### config.mk
export PLATFORM = asap7
export DESIGN_NAME = video_scanout
export DESIGN_NICKNAME = d
export VERILOG_FILES = /design/src/rtl/video_scanout.sv
export SDC_FILE = /design/constraint.sdc
export NUM_CORES = 1
export LEC_CHECK = 0
export ABC_AREA = 1
export BUFFER_PORTS_ARGS = -buffer_cell BUFx4_ASAP7_75t_R
export CORE_ASPECT_RATIO = 1.1
export CORE_UTILIZATION = 35
export CORNER = TC
export DETAILED_ROUTE_END_ITERATION = 6
export HOLD_SLACK_MARGIN = 3.0
export PLACE_DENSITY = 0.62
export SLEW_MARGIN = 20
export SYNTH_ARGS = -nofsm -noshare
export SYNTH_HDL_FRONTEND = slang
export SYNTH_SLANG_ARGS = --single-unit
### constraint.sdc
# times in ps, capacitances in fF
create_clock -name clk_pixel -period 360 [get_ports clk_pixel]
set_input_delay 72 -clock clk_pixel [delete_from_list [all_inputs] [get_ports clk_pixel]]
set_output_delay 72 -clock clk_pixel [all_outputs]
set_load 0.5 [all_outputs]
### src/rtl/video_scanout.sv
// video_scanout: framebuffer scanout stage.
// Fetches one byte per 8-pixel character cell from synchronous-read RAM and
// shifts it out MSB-first on 'video'. The bitplane (red/green) is chosen per
// line from field_green, so alternating colour-shutter fields show each plane.
// Line and character addressing live here; the raster generator only supplies
// the field_start / line_start / active strobes.

module video_scanout #(
  parameter int LINES  = 240,
  parameter int CHARS  = 64,
  parameter int LINE_W = 8,
  parameter int CHAR_W = 6
) (
  input  logic                     clk_pixel,
  input  logic                     rst_n,
  input  logic                     field_start,
  input  logic                     line_start,
  input  logic                     active,
  input  logic                     field_green,
  output logic [LINE_W+CHAR_W:0]   mem_addr,
  output logic                     mem_en,
  input  logic [7:0]               mem_data,
  output logic                     video,
  output logic                     underrun
);

  localparam logic [LINE_W-1:0] LINES_MAX = LINE_W'(LINES);
  localparam logic [CHAR_W:0]   CHARS_MAX = (CHAR_W + 1)'(CHARS);
  localparam logic [CHAR_W:0]   CHAR_ONE  = (CHAR_W + 1)'(1);

  // Line addressing: next line to fetch, and the line currently being shown
  logic [LINE_W-1:0] line_ctr;
  logic [LINE_W-1:0] cur_line;
  logic              line_valid;
  logic              plane;

  // Character and pixel position within the current line
  logic [CHAR_W:0]   char_ctr;
  logic [2:0]        pix_ctr;

  // Pixel datapath: output shifter plus one-byte prefetch buffer
  logic [7:0]        shift;
  logic [7:0]        hold;
  logic              hold_valid;
  logic              rd_pend;

  // Derived control terms
  logic [LINE_W-1:0] fetch_line;
  logic              line_ok;
  logic [CHAR_W:0]   char_next;
  logic              cell_load;
  logic              cell_fetch;
  logic              cell_starved;

  // field_start in the same cycle as line_start forces the fetch onto line 0.
  assign fetch_line = field_start ? '0 : line_ctr;
  assign line_ok    = (fetch_line < LINES_MAX);
  assign char_next  = char_ctr + CHAR_ONE;

  // A cell boundary is the first pixel of each group of 8 within active.
  // A line_start overlapping active restarts the counters instead.
  assign cell_load    = active && !line_start && (pix_ctr == 3'd0);
  assign cell_fetch   = cell_load && line_valid && (char_next < CHARS_MAX);
  assign cell_starved = cell_load && !hold_valid && line_valid && (char_ctr < CHARS_MAX);

  // Line/character addressing and the framebuffer read strobe
  always_ff @(posedge clk_pixel or negedge rst_n) begin
    if (!rst_n) begin
      line_ctr   <= '0;
      cur_line   <= '0;
      line_valid <= 1'b0;
      plane      <= 1'b0;
      char_ctr   <= '0;
      mem_en     <= 1'b0;
      mem_addr   <= '0;
    end else begin
      mem_en <= 1'b0;
      if (line_start) begin
        char_ctr   <= '0;
        plane      <= field_green;
        cur_line   <= fetch_line;
        line_valid <= line_ok;
        line_ctr   <= line_ok ? fetch_line + 1'b1 : LINES_MAX;
        if (line_ok) begin
          mem_en   <= 1'b1;
          mem_addr <= {field_green, fetch_line, {CHAR_W{1'b0}}};
        end
      end else begin
        if (field_start) begin
          line_ctr <= '0;
        end
        if (cell_load) begin
          if (char_ctr < CHARS_MAX) begin
            char_ctr <= char_next;
          end
          if (cell_fetch) begin
            mem_en   <= 1'b1;
            mem_addr <= {plane, cur_line, char_next[CHAR_W-1:0]};
          end
        end
      end
    end
  end

  // Capture read data one cycle after each strobe into the prefetch buffer
  always_ff @(posedge clk_pixel or negedge rst_n) begin
    if (!rst_n) begin
      rd_pend    <= 1'b0;
      hold       <= '0;
      hold_valid <= 1'b0;
    end else begin
      rd_pend <= mem_en;
      if (rd_pend) begin
        hold <= mem_data;
      end
      if (line_start) begin
        hold_valid <= 1'b0;
      end else if (rd_pend) begin
        hold_valid <= 1'b1;
      end else if (cell_load) begin
        hold_valid <= 1'b0;
      end
    end
  end

  // Serialize the held byte MSB-first and flag cells that found no data
  always_ff @(posedge clk_pixel or negedge rst_n) begin
    if (!rst_n) begin
      video    <= 1'b0;
      shift    <= '0;
      pix_ctr  <= '0;
      underrun <= 1'b0;
    end else begin
      if (line_start || !active) begin
        video   <= 1'b0;
        pix_ctr <= '0;
      end else if (pix_ctr == 3'd0) begin
        if (hold_valid) begin
          video <= hold[7];
          shift <= {hold[6:0], 1'b0};
        end else begin
          video <= 1'b0;
          shift <= '0;
        end
        pix_ctr <= 3'd1;
      end else begin
        video   <= shift[7];
        shift   <= {shift[6:0], 1'b0};
        pix_ctr <= pix_ctr + 3'd1;
      end
      if (cell_starved) begin
        underrun <= 1'b1;
      end
    end
  end

endmodule

; ---- Word level (Yosys, flattened, before mapping)
; Cells that the tools add are included.
[op_classes]
mux = 24
bitwise_logic = 0
n_addsub = 3
n_eq_ne = 1
shifts = 0
magnitude_cmp = 3
mul = 0
n_reduce_logical = 18
div_mod_pow = 0
[ops]
columns = operator, n
row1 = $mux 15, 4
row2 = $mux 8, 5
row3 = $mux 7, 3
row4 = $lt 7x7->1 const B, 2
row5 = $mux 1, 10
row6 = $add 8x1->8 const B, 1
row7 = $lt 8x8->1 const B, 1
row8 = $add 7x1->7 const B, 1
row9 = $logic_and 1x1->1, 7
row10 = $mux 3, 2
row11 = $reduce_bool 2->1, 3
row12 = $add 3x1->3 const B, 1
row13 = $logic_not 1->1, 3
row14 = $logic_not 3->1, 1
row15 = $reduce_and 3->1, 1
row16 = $reduce_bool 3->1, 1
row17 = $ne 2x1->1 const B, 1
row18 = $reduce_and 2->1, 1
row19 = $logic_or 1x1->1, 1
[word_totals]
mem_bits_rw = 0
romBits = 0
regBits = 64
out_inout_bits = 18
latchBits = 0
inputBits = 14
mem_count = 0

; ---- Depth between registers and ports, before layout
; Gate-level depths: netlist of run 1.
[depth]
ltp_word = 8
ltp_mapped = 9

; ---- Least setup slack after synthesis of run 1
; OpenSTA, ideal clock, no wires.
[synth_path]
kind = register -> register
from = reg char_ctr[2]
to = reg mem_addr[13]
period_less_slack_ps = 274.2
t_required_ps = 338.7
path_slack_ps = 85.8
stages_incl_launch_ff = 9
setup_ps = 21.3
arrival_time_ps = 252.9
cell_sequence = DFFASRHQNx1 -> NOR2x2 -> NAND2x2 -> NOR2x2 -> AOI21x1 -> OAI21x1 -> BUFx6f -> NAND3x1 -> NAND2x2
[synth_between]
elab_chain_len = 5
[synth_rtl]
columns = element, line
row1 = start: declaration, 38  ; logic [CHAR_W:0] char_ctr;
row2 = start signal: assignment, 94  ; char_ctr <= char_next;
row3 = $add 7x1->7, 58  ; assign char_next = char_ctr + CHAR_ONE;
row4 = $lt 7x7->1, 63  ; assign cell_fetch = cell_load && line_valid && (char_next < CHARS_MAX);
row5 = $logic_and 1x1->1, 63
row6 = $reduce_bool 2->1 (no source line), --
row7 = $reduce_and 3->1 (no source line), --
row8 = end signal: assignment, 86  ; mem_addr <= {field_green, fetch_line, {CHAR_W{1'b0}}};
row9 = end signal: assignment, 98  ; mem_addr <= {plane, cur_line, char_next[CHAR_W-1:0]};
row10 = end: declaration, 20  ; output logic [LINE_W+CHAR_W:0] mem_addr,
; Every way passes these cells.
; A chain may end at the register's enable or synchronous reset.

; ---- Worst setup path after layout of run 1
[layout_path]
from = reg char_ctr[2]
to = reg mem_addr[12]
; Same word-level chain as after synthesis.

==> results.toml, run 1 <==
[sta]
hold-worst-slack_ps = 35.6
finalSetupViolCount = 0
clock_skew_ps = 4.00
timing.final.ws_setup_ps = 76.5
tns_ps = 0
hold_viol_final = 0
fmax_mhz = 3530
slew-limit-headroom_pct = 50.0
max_slew.worst_pin.slew_ps = 160
layout_worst_path_cycle_share_pct = 78.8
min_period_ps = 284
rsz_0062_raised_after_global_routing = "false"
final-max-slew-violation-count = 0

[clocking]
cts.htree.levels = 3
tritoncts_clock_tree = "done"
post_cts_resize_count = 0
root_buffer = "BUFx4_ASAP7_75t_R"
cts_max_path_buffers = 2
post_cts.repair.setup_buffers = 0
holdBufCountCts = 0
clock_sink_count = 63
cts_inserted_buffers = 9
path_clk_slew_ps = 21
insertion_delay_ps = 62

[yosys]
ys_top_cells_by_area = "DFFASRHQNx1_ASAP7_75t_R, OAI21x1_ASAP7_75t_R, NAND3x1_ASAP7_75t_R, NAND2x1_ASAP7_75t_R, INVx1_ASAP7_75t_R"
yosysWarningCount = 1
netlist-cell-type-count = 30
netlist.top_cell.by_area = "DFFASRHQNx1_ASAP7_75t_R"
gate_count_post_synth = 321
async_reset_ff_share_pct = 100
synth_area_per_cell_um2 = 0.151
yosys_register_bits = 63
synth.yosys.seq_area_share_pct = 49.3
yosys.cell_count.top_type = "DFFASRHQNx1_ASAP7_75t_R"
synth_top_area_share_pct = 49.3
synth_top_cells_by_count = "DFFASRHQNx1_ASAP7_75t_R, INVx1_ASAP7_75t_R, NAND2x1_ASAP7_75t_R, NOR2x1_ASAP7_75t_R"
syn-cell-area_um2 = 48.5
synth_flop_cell = "DFFASRHQNx1_ASAP7_75t_R"

[hold_path]
min-delay-start = "active"
hold_path.class = "input port to flop"
min_path_cells = 2
hold_path_sink = "pix_ctr[0]$_DFF_PN0_"

[power]
sequential_power_share_pct = 43.0
combinationalPowerShare_pct = 18.0
overall_power_uw = 397
pwr_density_cell_nw_per_um2 = 6920
power.static_leakage_nw = 37.9
sw_frac_of_total_pct = 31.8
p_sw_uw = 126
vdd_ir_drop_max_uv = 3120
total_internal_power_uw = 271
clock_power_share_pct = 39.1

[layout]
nets = 426
layout-area-overhead-vs-synth_pct = 18.5
layout-drive-gt1-share_pct = 23.5
final_core_utilization_pct = 42.3
antenna_cells_inserted = 0

[worst_setup_path]
worstPathMaxFanout = 15
cpMaxStageDelayCell = "DFFASRHQNx1_ASAP7_75t_R"
worstPathCellList = "NOR2x2, NAND2x2, NOR2x2, AOI21x1, OAI21x1, BUFx3, NAND3x1, NAND2x2"
timing.reg2reg.setup_slack_ps = 76
timing.reg2reg.worst_path_depth = 8
timing.critical_path.slowest_cell_delay_ps = 84
rr_endpoint = "mem_addr[12]$_DFFE_PN0P_"
required_ps = 404
critPathKind = "flop to flop"
critical_path_arrival_ps = 327
regToRegStartpoint = "char_ctr[2]$_DFFE_PN0P_"
timing.critical_path.from_type = "flop"
crit_path_end_kind = "flop"

[floorplanning]
floorplan.die_area_um2 = 190
die_h_um = 14.3
core.rowCount = 45
chipWidth_um = 13.2
floorplan.io_pins = 32
floorplan.initialDensity_pct = 35.7
placeableCoreArea_um2 = 136

[detailed_routing]
vias = 2971
vias_per_cell = 5.86
antenna_left = 0
drt_pre_antenna_iters = 3
drc_errors = 0
routed_wirelength_um = 797
drt-initial-drc-count = 61
avgRoutedWirePerCell_um = 1.57

[outcome]
run_status = "completed"

[global_route]
grt_pass1_vias = 2909
grt_use_total_pct = 5.55
grt_pass1_wl_um = 1370
global_route.overflow_total = 0
grt_start_max_net_pins = 64

[placement]
routability_congestion = 0.532
detailedPlacementHpwl_um = 551
detailedPlace.worstSlack_ps = 51.2
numPortBuffers = 31

[job]
max_cap_viols = 0
## cell type report
cell class	instances	area (µm²)
inverter	53	2.42
tie	63	2.76
multi-input combinational	186	20.4
clock buffer	14	1.62
sequential	63	23.9
timing repair buffer	36	3.60
clock inverter	2	0.146
tap	90	2.62
fill	674	78.4
## power groups by stage
stage	logic [mW]	clock network [mW]	registers, mW
floorplan	0.0577	0	0.171
global placement	0.0713	0	0.175
detailed placement	0.0718	0	0.175
CTS	0.0721	0.158	0.171
global route	0.0761	0.165	0.172
finish	0.0714	0.155	0.171
## how the worst max path moves through the flow
stage,start,to,slack [ps],depth (start not counted)
after floorplan,char_ctr[2]$_DFFE_PN0P_,mem_addr[13]$_DFFE_PN0P_,86,8
after global placement,field_start,mem_addr[0]$_DFFE_PN0P_,56,7
after detailed placement,field_start,mem_addr[0]$_DFFE_PN0P_,51,7
after CTS,char_ctr[2]$_DFFE_PN0P_,mem_addr[12]$_DFFE_PN0P_,76,8
after global routing,char_ctr[2]$_DFFE_PN0P_,mem_addr[8]$_DFFE_PN0P_,64,8
final,char_ctr[2]$_DFFE_PN0P_,mem_addr[12]$_DFFE_PN0P_,76,8
## critical path, delay by kind of cell, from the launching register on
family / cells / cell delay, ps
and+or+nand+nor: 5 / 100
AOI/OAI and AO/OA: 2 / 28
buffers and inverters: 1 / 43
DFF: 1 / 84
## flip-flops by register name, summed over array words and instances, names as in the netlist
signal / count
line_valid: 1
video: 1
mem_addr: 15
underrun: 1
mem_en: 1
char_ctr: 7
plane: 1
cur_line: 8
pix_ctr: 3
hold_valid: 1
shift: 7
hold: 8
rd_pend: 1
line_ctr: 8
## logic make-up (layout without fill, tap and decap cells)
group / Yosys count / after routing / share of synthesized area, %
compound gates: 69 / 69 / 15.5
buf+inv: 71 / 105 / 8.57
xor+xnor: 3 / 3 / 0.993
flops: 63 / 63 / 49.3
other cells: 1 / 63 / 0.0903
simple gates: 114 / 114 / 25.6
## through the flow
stage,std cells,area [µm²]
after floorplan,383,51.2
after global placement,491,55.7
after detailed placement,491,55.7
after CTS,507,57.4
after global routing,507,57.4
final,507,57.4
## metal layers
layer | GRT usage, % | wire (µm) | up-vias
M1 | - | - | 1140
M2 | 12.7 | 327 | 1693
M3 | 10.5 | 385 | 112
M4 | 1.93 | 56 | 26
M5 | 2.19 | 26 | 0
M6 | 0 | 0 | 0
M7 | 0 | 0 | -
## cells in the final DEF (no fill, tap or decap), types with 6 or more instances in the layout
| cell | n |
|---|---|
| NAND3x1_ASAP7_75t_R | 15 |
| NAND2x1_ASAP7_75t_R | 25 |
| OAI21x1_ASAP7_75t_R | 21 |
| DFFASRHQNx1_ASAP7_75t_R | 63 |
| INVx1_ASAP7_75t_R | 49 |
| TIEHIx1_ASAP7_75t_R | 63 |
| NOR2x1_ASAP7_75t_R | 23 |
| AO221x1_ASAP7_75t_R | 6 |
| BUFx4_ASAP7_75t_R | 40 |
| NAND2x2_ASAP7_75t_R | 10 |
| AOI21x1_ASAP7_75t_R | 7 |
| AND2x2_ASAP7_75t_R | 11 |
| OA21x2_ASAP7_75t_R | 9 |
| AND3x1_ASAP7_75t_R | 17 |
| AO21x1_ASAP7_75t_R | 21 |
Note: power is estimated with default switching activity, not from simulation.
==> run 2: changes to the inputs <==
ABC_AREA = 0   (was 1)
clock period = 300 ps   (was 360 ps; I/O delays follow)
==> run 2 against run 1 <==
Critical path depth shrank 3. Worst hold slack lost 16 ps. Sequential power grew 16%. Highest routed layer unchanged. Cell count shrank 11%. Die area shrank 9.7%. Register-to-register slack lost 67 ps. Routed wire length shrank 8.7%.
==> results.toml, run 2 <==
[job]
max_cap_viols = 0

[placement]
postPlaceCellArea_um2 = 50.8
routability_congestion = 0.494
detailedPlacementHpwl_um = 518
numPortBuffers = 31
place_inst = 434

[clocking]
clock_sink_count = 63
tritoncts_clock_tree = "done"
cts.htree.levels = 3
cts_inserted_buffers = 9
root_buffer = "BUFx4_ASAP7_75t_R"
post_cts_resize_count = 0
cts_max_path_buffers = 2
path_clk_slew_ps = 21
insertion_delay_ps = 61

[worst_setup_path]
timing.reg2reg.setup_slack_ps = 9
worstPathMaxFanout = 17
timing.reg2reg.worst_path_depth = 5
worstSetupStartpoint = "line_ctr[4]$_DFF_PN0_"
regToRegStartpoint = "line_ctr[4]$_DFF_PN0_"
critPathKind = "flop to flop"
cp_common_cell = "NAND2x2_ASAP7_75t_R"
timing.critical_path.from_type = "flop"
required_ps = 342
critical_path_arrival_ps = 332
cpMaxStageDelayCell = "DFFASRHQNx1_ASAP7_75t_R"
rr_endpoint = "mem_addr[3]$_DFFE_PN0P_"
crit_path_end_kind = "flop"
worstPathCellList = "OR5x2, NAND2x2, NAND2x2, BUFx6f, OAI21x1"
timing.critical_path.slowest_cell_delay_ps = 76

[yosys]
synth_top_cells_by_count = "DFFASRHQNx1_ASAP7_75t_R, OAI21x1_ASAP7_75t_R, INVx1_ASAP7_75t_R, AO21x1_ASAP7_75t_R, OR3x1_ASAP7_75t_R"
yosys.cell_count.top_type = "DFFASRHQNx1_ASAP7_75t_R"
synth_flop_cell = "DFFASRHQNx1_ASAP7_75t_R"
yosysWarningCount = 1
netlist.top_cell.by_area = "DFFASRHQNx1_ASAP7_75t_R"
netlist-cell-type-count = 33
synth_top_area_share_pct = 55.6
synth_area_per_cell_um2 = 0.166
yosys_register_bits = 63
synth.yosys.seq_area_share_pct = 55.6
gate_count_post_synth = 259
async_reset_ff_share_pct = 100
syn-cell-area_um2 = 43.0
ys_top_cells_by_area = "DFFASRHQNx1_ASAP7_75t_R, OAI21x1_ASAP7_75t_R, AO21x1_ASAP7_75t_R, OR3x1_ASAP7_75t_R, NAND2x1_ASAP7_75t_R"

[layout]
layout_common_cells = "DFFASRHQNx1_ASAP7_75t_R, TIEHIx1_ASAP7_75t_R, BUFx4_ASAP7_75t_R, OAI21x1_ASAP7_75t_R, INVx1_ASAP7_75t_R"
largest_reg_flops = 15
final_area_um2 = 52.6
finalNonFillerCells = 450
layout-drive-gt1-share_pct = 27.3
multi_input_combinational_cell_area_um2 = 16.3
largest_register = "mem_addr"
fillerInstances = 605
sequential_cell_area_um2 = 23.9
nets = 376
antenna_cells_inserted = 0
layout-area-overhead-vs-synth_pct = 22.5

[global_route]
grt_use_total_pct = 5.50
grt_pass1_wl_um = 1190
grt_start_max_net_pins = 64
global_route.overflow_total = 0
grt_pass1_vias = 2565

[detailed_routing]
routed_wirelength_um = 728
antenna_left = 0
drc_errors = 0
drt_pre_antenna_iters = 3
vias_per_cell = 5.92
avgRoutedWirePerCell_um = 1.62
drt-initial-drc-count = 59
vias = 2666

[power]
vdd_ir_drop_max_uv = 2900
power.static_leakage_nw = 35.1
overall_power_uw = 459
pwr_density_cell_nw_per_um2 = 8710

[sta]
fmax_mhz = 3440
rsz_0062_raised_after_global_routing = "false"
min_period_ps = 291
clock_skew_ps = 3.75
finalSetupViolCount = 0
tns_ps = 0
hold-worst-slack_ps = 19.4
max_slew.worst_pin.slew_ps = 157
hold_viol_final = 0
layout_worst_path_cycle_share_pct = 96.9
slew-limit-headroom_pct = 51.1
final-max-slew-violation-count = 0

[hold_path]
hold_path.class = "input port to flop"
min-delay-start = "line_start"
hold_path_sink = "char_ctr[6]$_DFFE_PN0P_"
min_path_cells = 2

[floorplanning]
core.rowCount = 42
placeableCoreArea_um2 = 119
floorplan.initialDensity_pct = 36.0
floorplan.die_area_um2 = 171
die_h_um = 13.6
chipWidth_um = 12.6
floorplan.io_pins = 32

[outcome]
run_status = "completed"
-- run 2: cell count changes in the layout (fill, tap and decap cells not counted), sizes merged, moves of 7 or more --
cell	previous run	this run
OR3	4	16
AND2	12	3
BUF	50	57
NOR2	28	11
AND3	18	8
OAI21	21	29
NAND2	35	17
NAND3	16	1
INV	55	29
-- run 2: area by class of cell --
type | count | share of cell area (%)
clock buffer | 13 | 2.94
clock inverter | 2 | 0.305
inverter | 27 | 2.24
multi-input combinational | 154 | 31.0
sequential | 63 | 45.4
tap | 84 | 4.65
tie | 63 | 5.23
timing repair buffer | 44 | 8.28
-- run 2: critical path, delay by kind of cell (launching register included) --
kind | cells | cell delay, ps
DFF | 1 | 76
buffers and inverters | 1 | 31
AOI/OAI and AO/OA | 1 | 12
and+or+nand+nor | 3 | 147
-- run 2: cell families (layout without fill, tap and decap cells) --
kind of cell              Yosys count  in the layout  synth area share (%)
AOI/OAI and AO/OA                  76             76                  19.7
xor gates and xnor gates            9              9                  3.36
buffers and inverters              41             86                  6.38
DFF                                63             63                  55.6
other                               1             63                 0.102
and+or+nand+nor                    69             69                  14.9
-- run 2: what timing repair did --
action	4_1_cts	5_1_grt
endpoints found under the setup margin	0	5
hold buffers	0	0
setup buffers	0	1
-- run 2: worst max-delay path by stage --
stage                                    to  cells past startpoint
floorplan           mem_addr[1]$_DFFE_PN0P_                      8
global placement    mem_addr[2]$_DFFE_PN0P_                      6
detailed placement  mem_addr[4]$_DFFE_PN0P_                      5
CTS                 mem_addr[2]$_DFFE_PN0P_                      6
global route        mem_addr[2]$_DFFE_PN0P_                      6
finish              mem_addr[3]$_DFFE_PN0P_                      5
-- run 2: layer usage --
layer | vias up | global-route usage [%] | part of all wire (%) | routed length, µm
M5 | 0 | 2.09 | 3.2 | 23
M1 | 1016 | - | - | -
M2 | 1518 | 11.9 | 40 | 294
M6 | 0 | 0 | 0 | 0
M7 | - | 0 | 0 | 0
M3 | 104 | 10.6 | 49 | 354
M4 | 28 | 2.42 | 7.6 | 55
-- run 2: power by group --
| part | switching, mW | internal (mW) |
|---|---|---|
| Sequential | 0.0109 | 0.188 |
| Combinational | 0.0419 | 0.0356 |
| Clock | 0.0865 | 0.0958 |
-- run 2: through the flow --
stage | util (%) | setup WS [ps]
floorplan | - | -4.05
global placement | 42.5 | 13.8
detailed placement | 42.5 | 14.1
CTS | 44.0 | 9.85
global route | 44.1 | 0.463
finish | 44.1 | 9.27
==> run 3: changes to the inputs <==
CORE_UTILIZATION = 52   (was 35)
PLACE_DENSITY = 0.81   (was 0.62)
==> run 3 against run 2 <==
Cell area shrank 1.2%. Combinational power grew 0.5%. Register-to-register slack lost 2 ps. Setup slack lost 1.6 ps. Core utilization grew 20 points. Die area shrank 28%. Via count grew 1.9%. Fmax shrank 0.53%. Global-route usage grew 2.2 points. Cell count shrank 2.4%.
==> results.toml, run 3 (synthesis gave the netlist of run 2 again) <==
[worst_setup_path]
required_ps = 344
critPathKind = "flop to flop"
timing.critical_path.from_type = "flop"
worstPathMaxFanout = 12
crit_path_end_kind = "flop"
critical_path_arrival_ps = 336

[outcome]
run_status = "completed"

[power]
power.static_leakage_nw = 34.6
vdd_ir_drop_max_uv = 2020
overall_power_uw = 416
pwr_density_cell_nw_per_um2 = 8010

[placement]
routability_congestion = 0.543
postPlaceCellArea_um2 = 50.7
numPortBuffers = 31
detailedPlacementHpwl_um = 518
detailedPlace.worstSlack_ps = 16.0

[clocking]
insertion_delay_ps = 62
root_buffer = "BUFx2_ASAP7_75t_R"
cts.htree.levels = 3
path_clk_slew_ps = 31
clock_sink_count = 63
cts_inserted_buffers = 9
holdBufCountCts = 0
tritoncts_clock_tree = "done"
cts_max_path_buffers = 2
post_cts.repair.setup_buffers = 0

[floorplanning]
chipWidth_um = 10.7
core.rowCount = 35
placeableCoreArea_um2 = 81.6
floorplan.io_pins = 32
floorplan.initialDensity_pct = 52.6
floorplan.die_area_um2 = 123
die_h_um = 11.5

[layout]
nets = 379
largest_reg_flops = 15
antenna_cells_inserted = 0
layout_common_cells = "DFFASRHQNx1_ASAP7_75t_R, TIEHIx1_ASAP7_75t_R, BUFx4_ASAP7_75t_R, OAI21x1_ASAP7_75t_R, INVx1_ASAP7_75t_R"
final_area_um2 = 52.0
layout-area-overhead-vs-synth_pct = 21.0
multi_input_combinational_cell_area_um2 = 16.3
fillerInstances = 427
largest_register = "mem_addr"
layout-drive-gt1-share_pct = 27.9
sequential_cell_area_um2 = 23.9

[sta]
final-max-slew-violation-count = 0
max_slew.worst_pin.slew_ps = 156
finalSetupViolCount = 0
rsz_0062_raised_after_global_routing = "true"
hold_viol_final = 0
fmax_mhz = 3420
timing.final.ws_setup_ps = 7.71
slew-limit-headroom_pct = 51.3
layout_worst_path_cycle_share_pct = 97.4
hold-worst-slack_ps = 17.7
clock_skew_ps = 5.79
min_period_ps = 292

[global_route]
grt_pass1_wl_um = 1200
global_route.overflow_total = 0
grt_start_max_net_pins = 64
grt_pass1_vias = 2650
grt_use_total_pct = 7.67

[job]
max_cap_viols = 0

[detailed_routing]
drt-initial-drc-count = 63
m4_length_um = 52
drc_errors = 0
drt_pre_antenna_iters = 3
vias = 2716
detailroute.wirelength.m3_um = 387
m2_length_um = 255
routed_wirelength_um = 713
avgRoutedWirePerCell_um = 1.62
vias_per_cell = 6.19
antenna_left = 0

[hold_path]
hold_path.class = "input port to flop"
-- run 3: layout make-up --
type	count	share of cell area [%]
timing repair buffer	47	8.83
multi-input combinational	154	31.4
tie	63	5.30
tap	70	3.93
inverter	27	2.27
clock buffer	12	1.93
sequential	63	45.9
clock inverter	3	0.421
-- run 3: worst paths after layout --
kind | from | to | slack (ps) | cells after the start
setup / recovery | char_ctr[3]$_DFFE_PN0P_ | mem_addr[9]$_DFFE_PN0P_ | 8 | 5
hold / removal | mem_data[7] | hold[7]$_DFFE_PN0P_ | 18 | 3
setup reg to reg | char_ctr[3]$_DFFE_PN0P_ | mem_addr[9]$_DFFE_PN0P_ | 8 | 5
hold reg to reg | mem_en$_DFF_PN0_ | rd_pend$_DFF_PN0_ | 51 | 1
max in group asynchronous | rst_n | shift[6]$_DFFE_PN0N_ | 237 | 1
min in group asynchronous | rst_n | mem_addr[3]$_DFFE_PN0P_ | 22 | 1
-- run 3: layer usage --
metal	GRT usage, %	share of wire, %	vias to the layer above
M7	0	0	-
M6	0	0	0
M5	2.62	2.4	0
M4	2.51	7.3	26
M3	15.8	54	140
M2	16.7	36	1528
M1	-	-	1022
-- run 3: repair_timing --
action                                  4_1_cts  5_1_grt
endpoints found under the setup margin        0        2
hold endpoints to repair                      0        0
resized for setup                             0        1
-- run 3: worst max-delay path, stage by stage (launching register included) --
cell                     delay, ps
DFFASRHQNx1_ASAP7_75t_R         66
OR5x1_ASAP7_75t_R               64
OR3x1_ASAP7_75t_R               35
AO21x2_ASAP7_75t_R              39
NAND2x2_ASAP7_75t_R             37
OA21x2_ASAP7_75t_R              31
-- run 3: stage by stage --
step	utilization (%)	setup TNS, ps	instances
after floorplan	-	-14.8	321
after global placement	62.1	0	424
after detailed placement	62.1	0	424
after CTS	63.6	0	439
after global routing	63.7	-0.873	439
final	63.7	0	439
-- run 3: where the power goes --
| part | internal (mW) | switching (mW) | total, mW |
|---|---|---|---|
| sequential | 0.187 | 0.0112 | 0.199 |
| combinational | 0.0360 | 0.0418 | 0.0778 |
| clock | 0.0543 | 0.0856 | 0.140 |
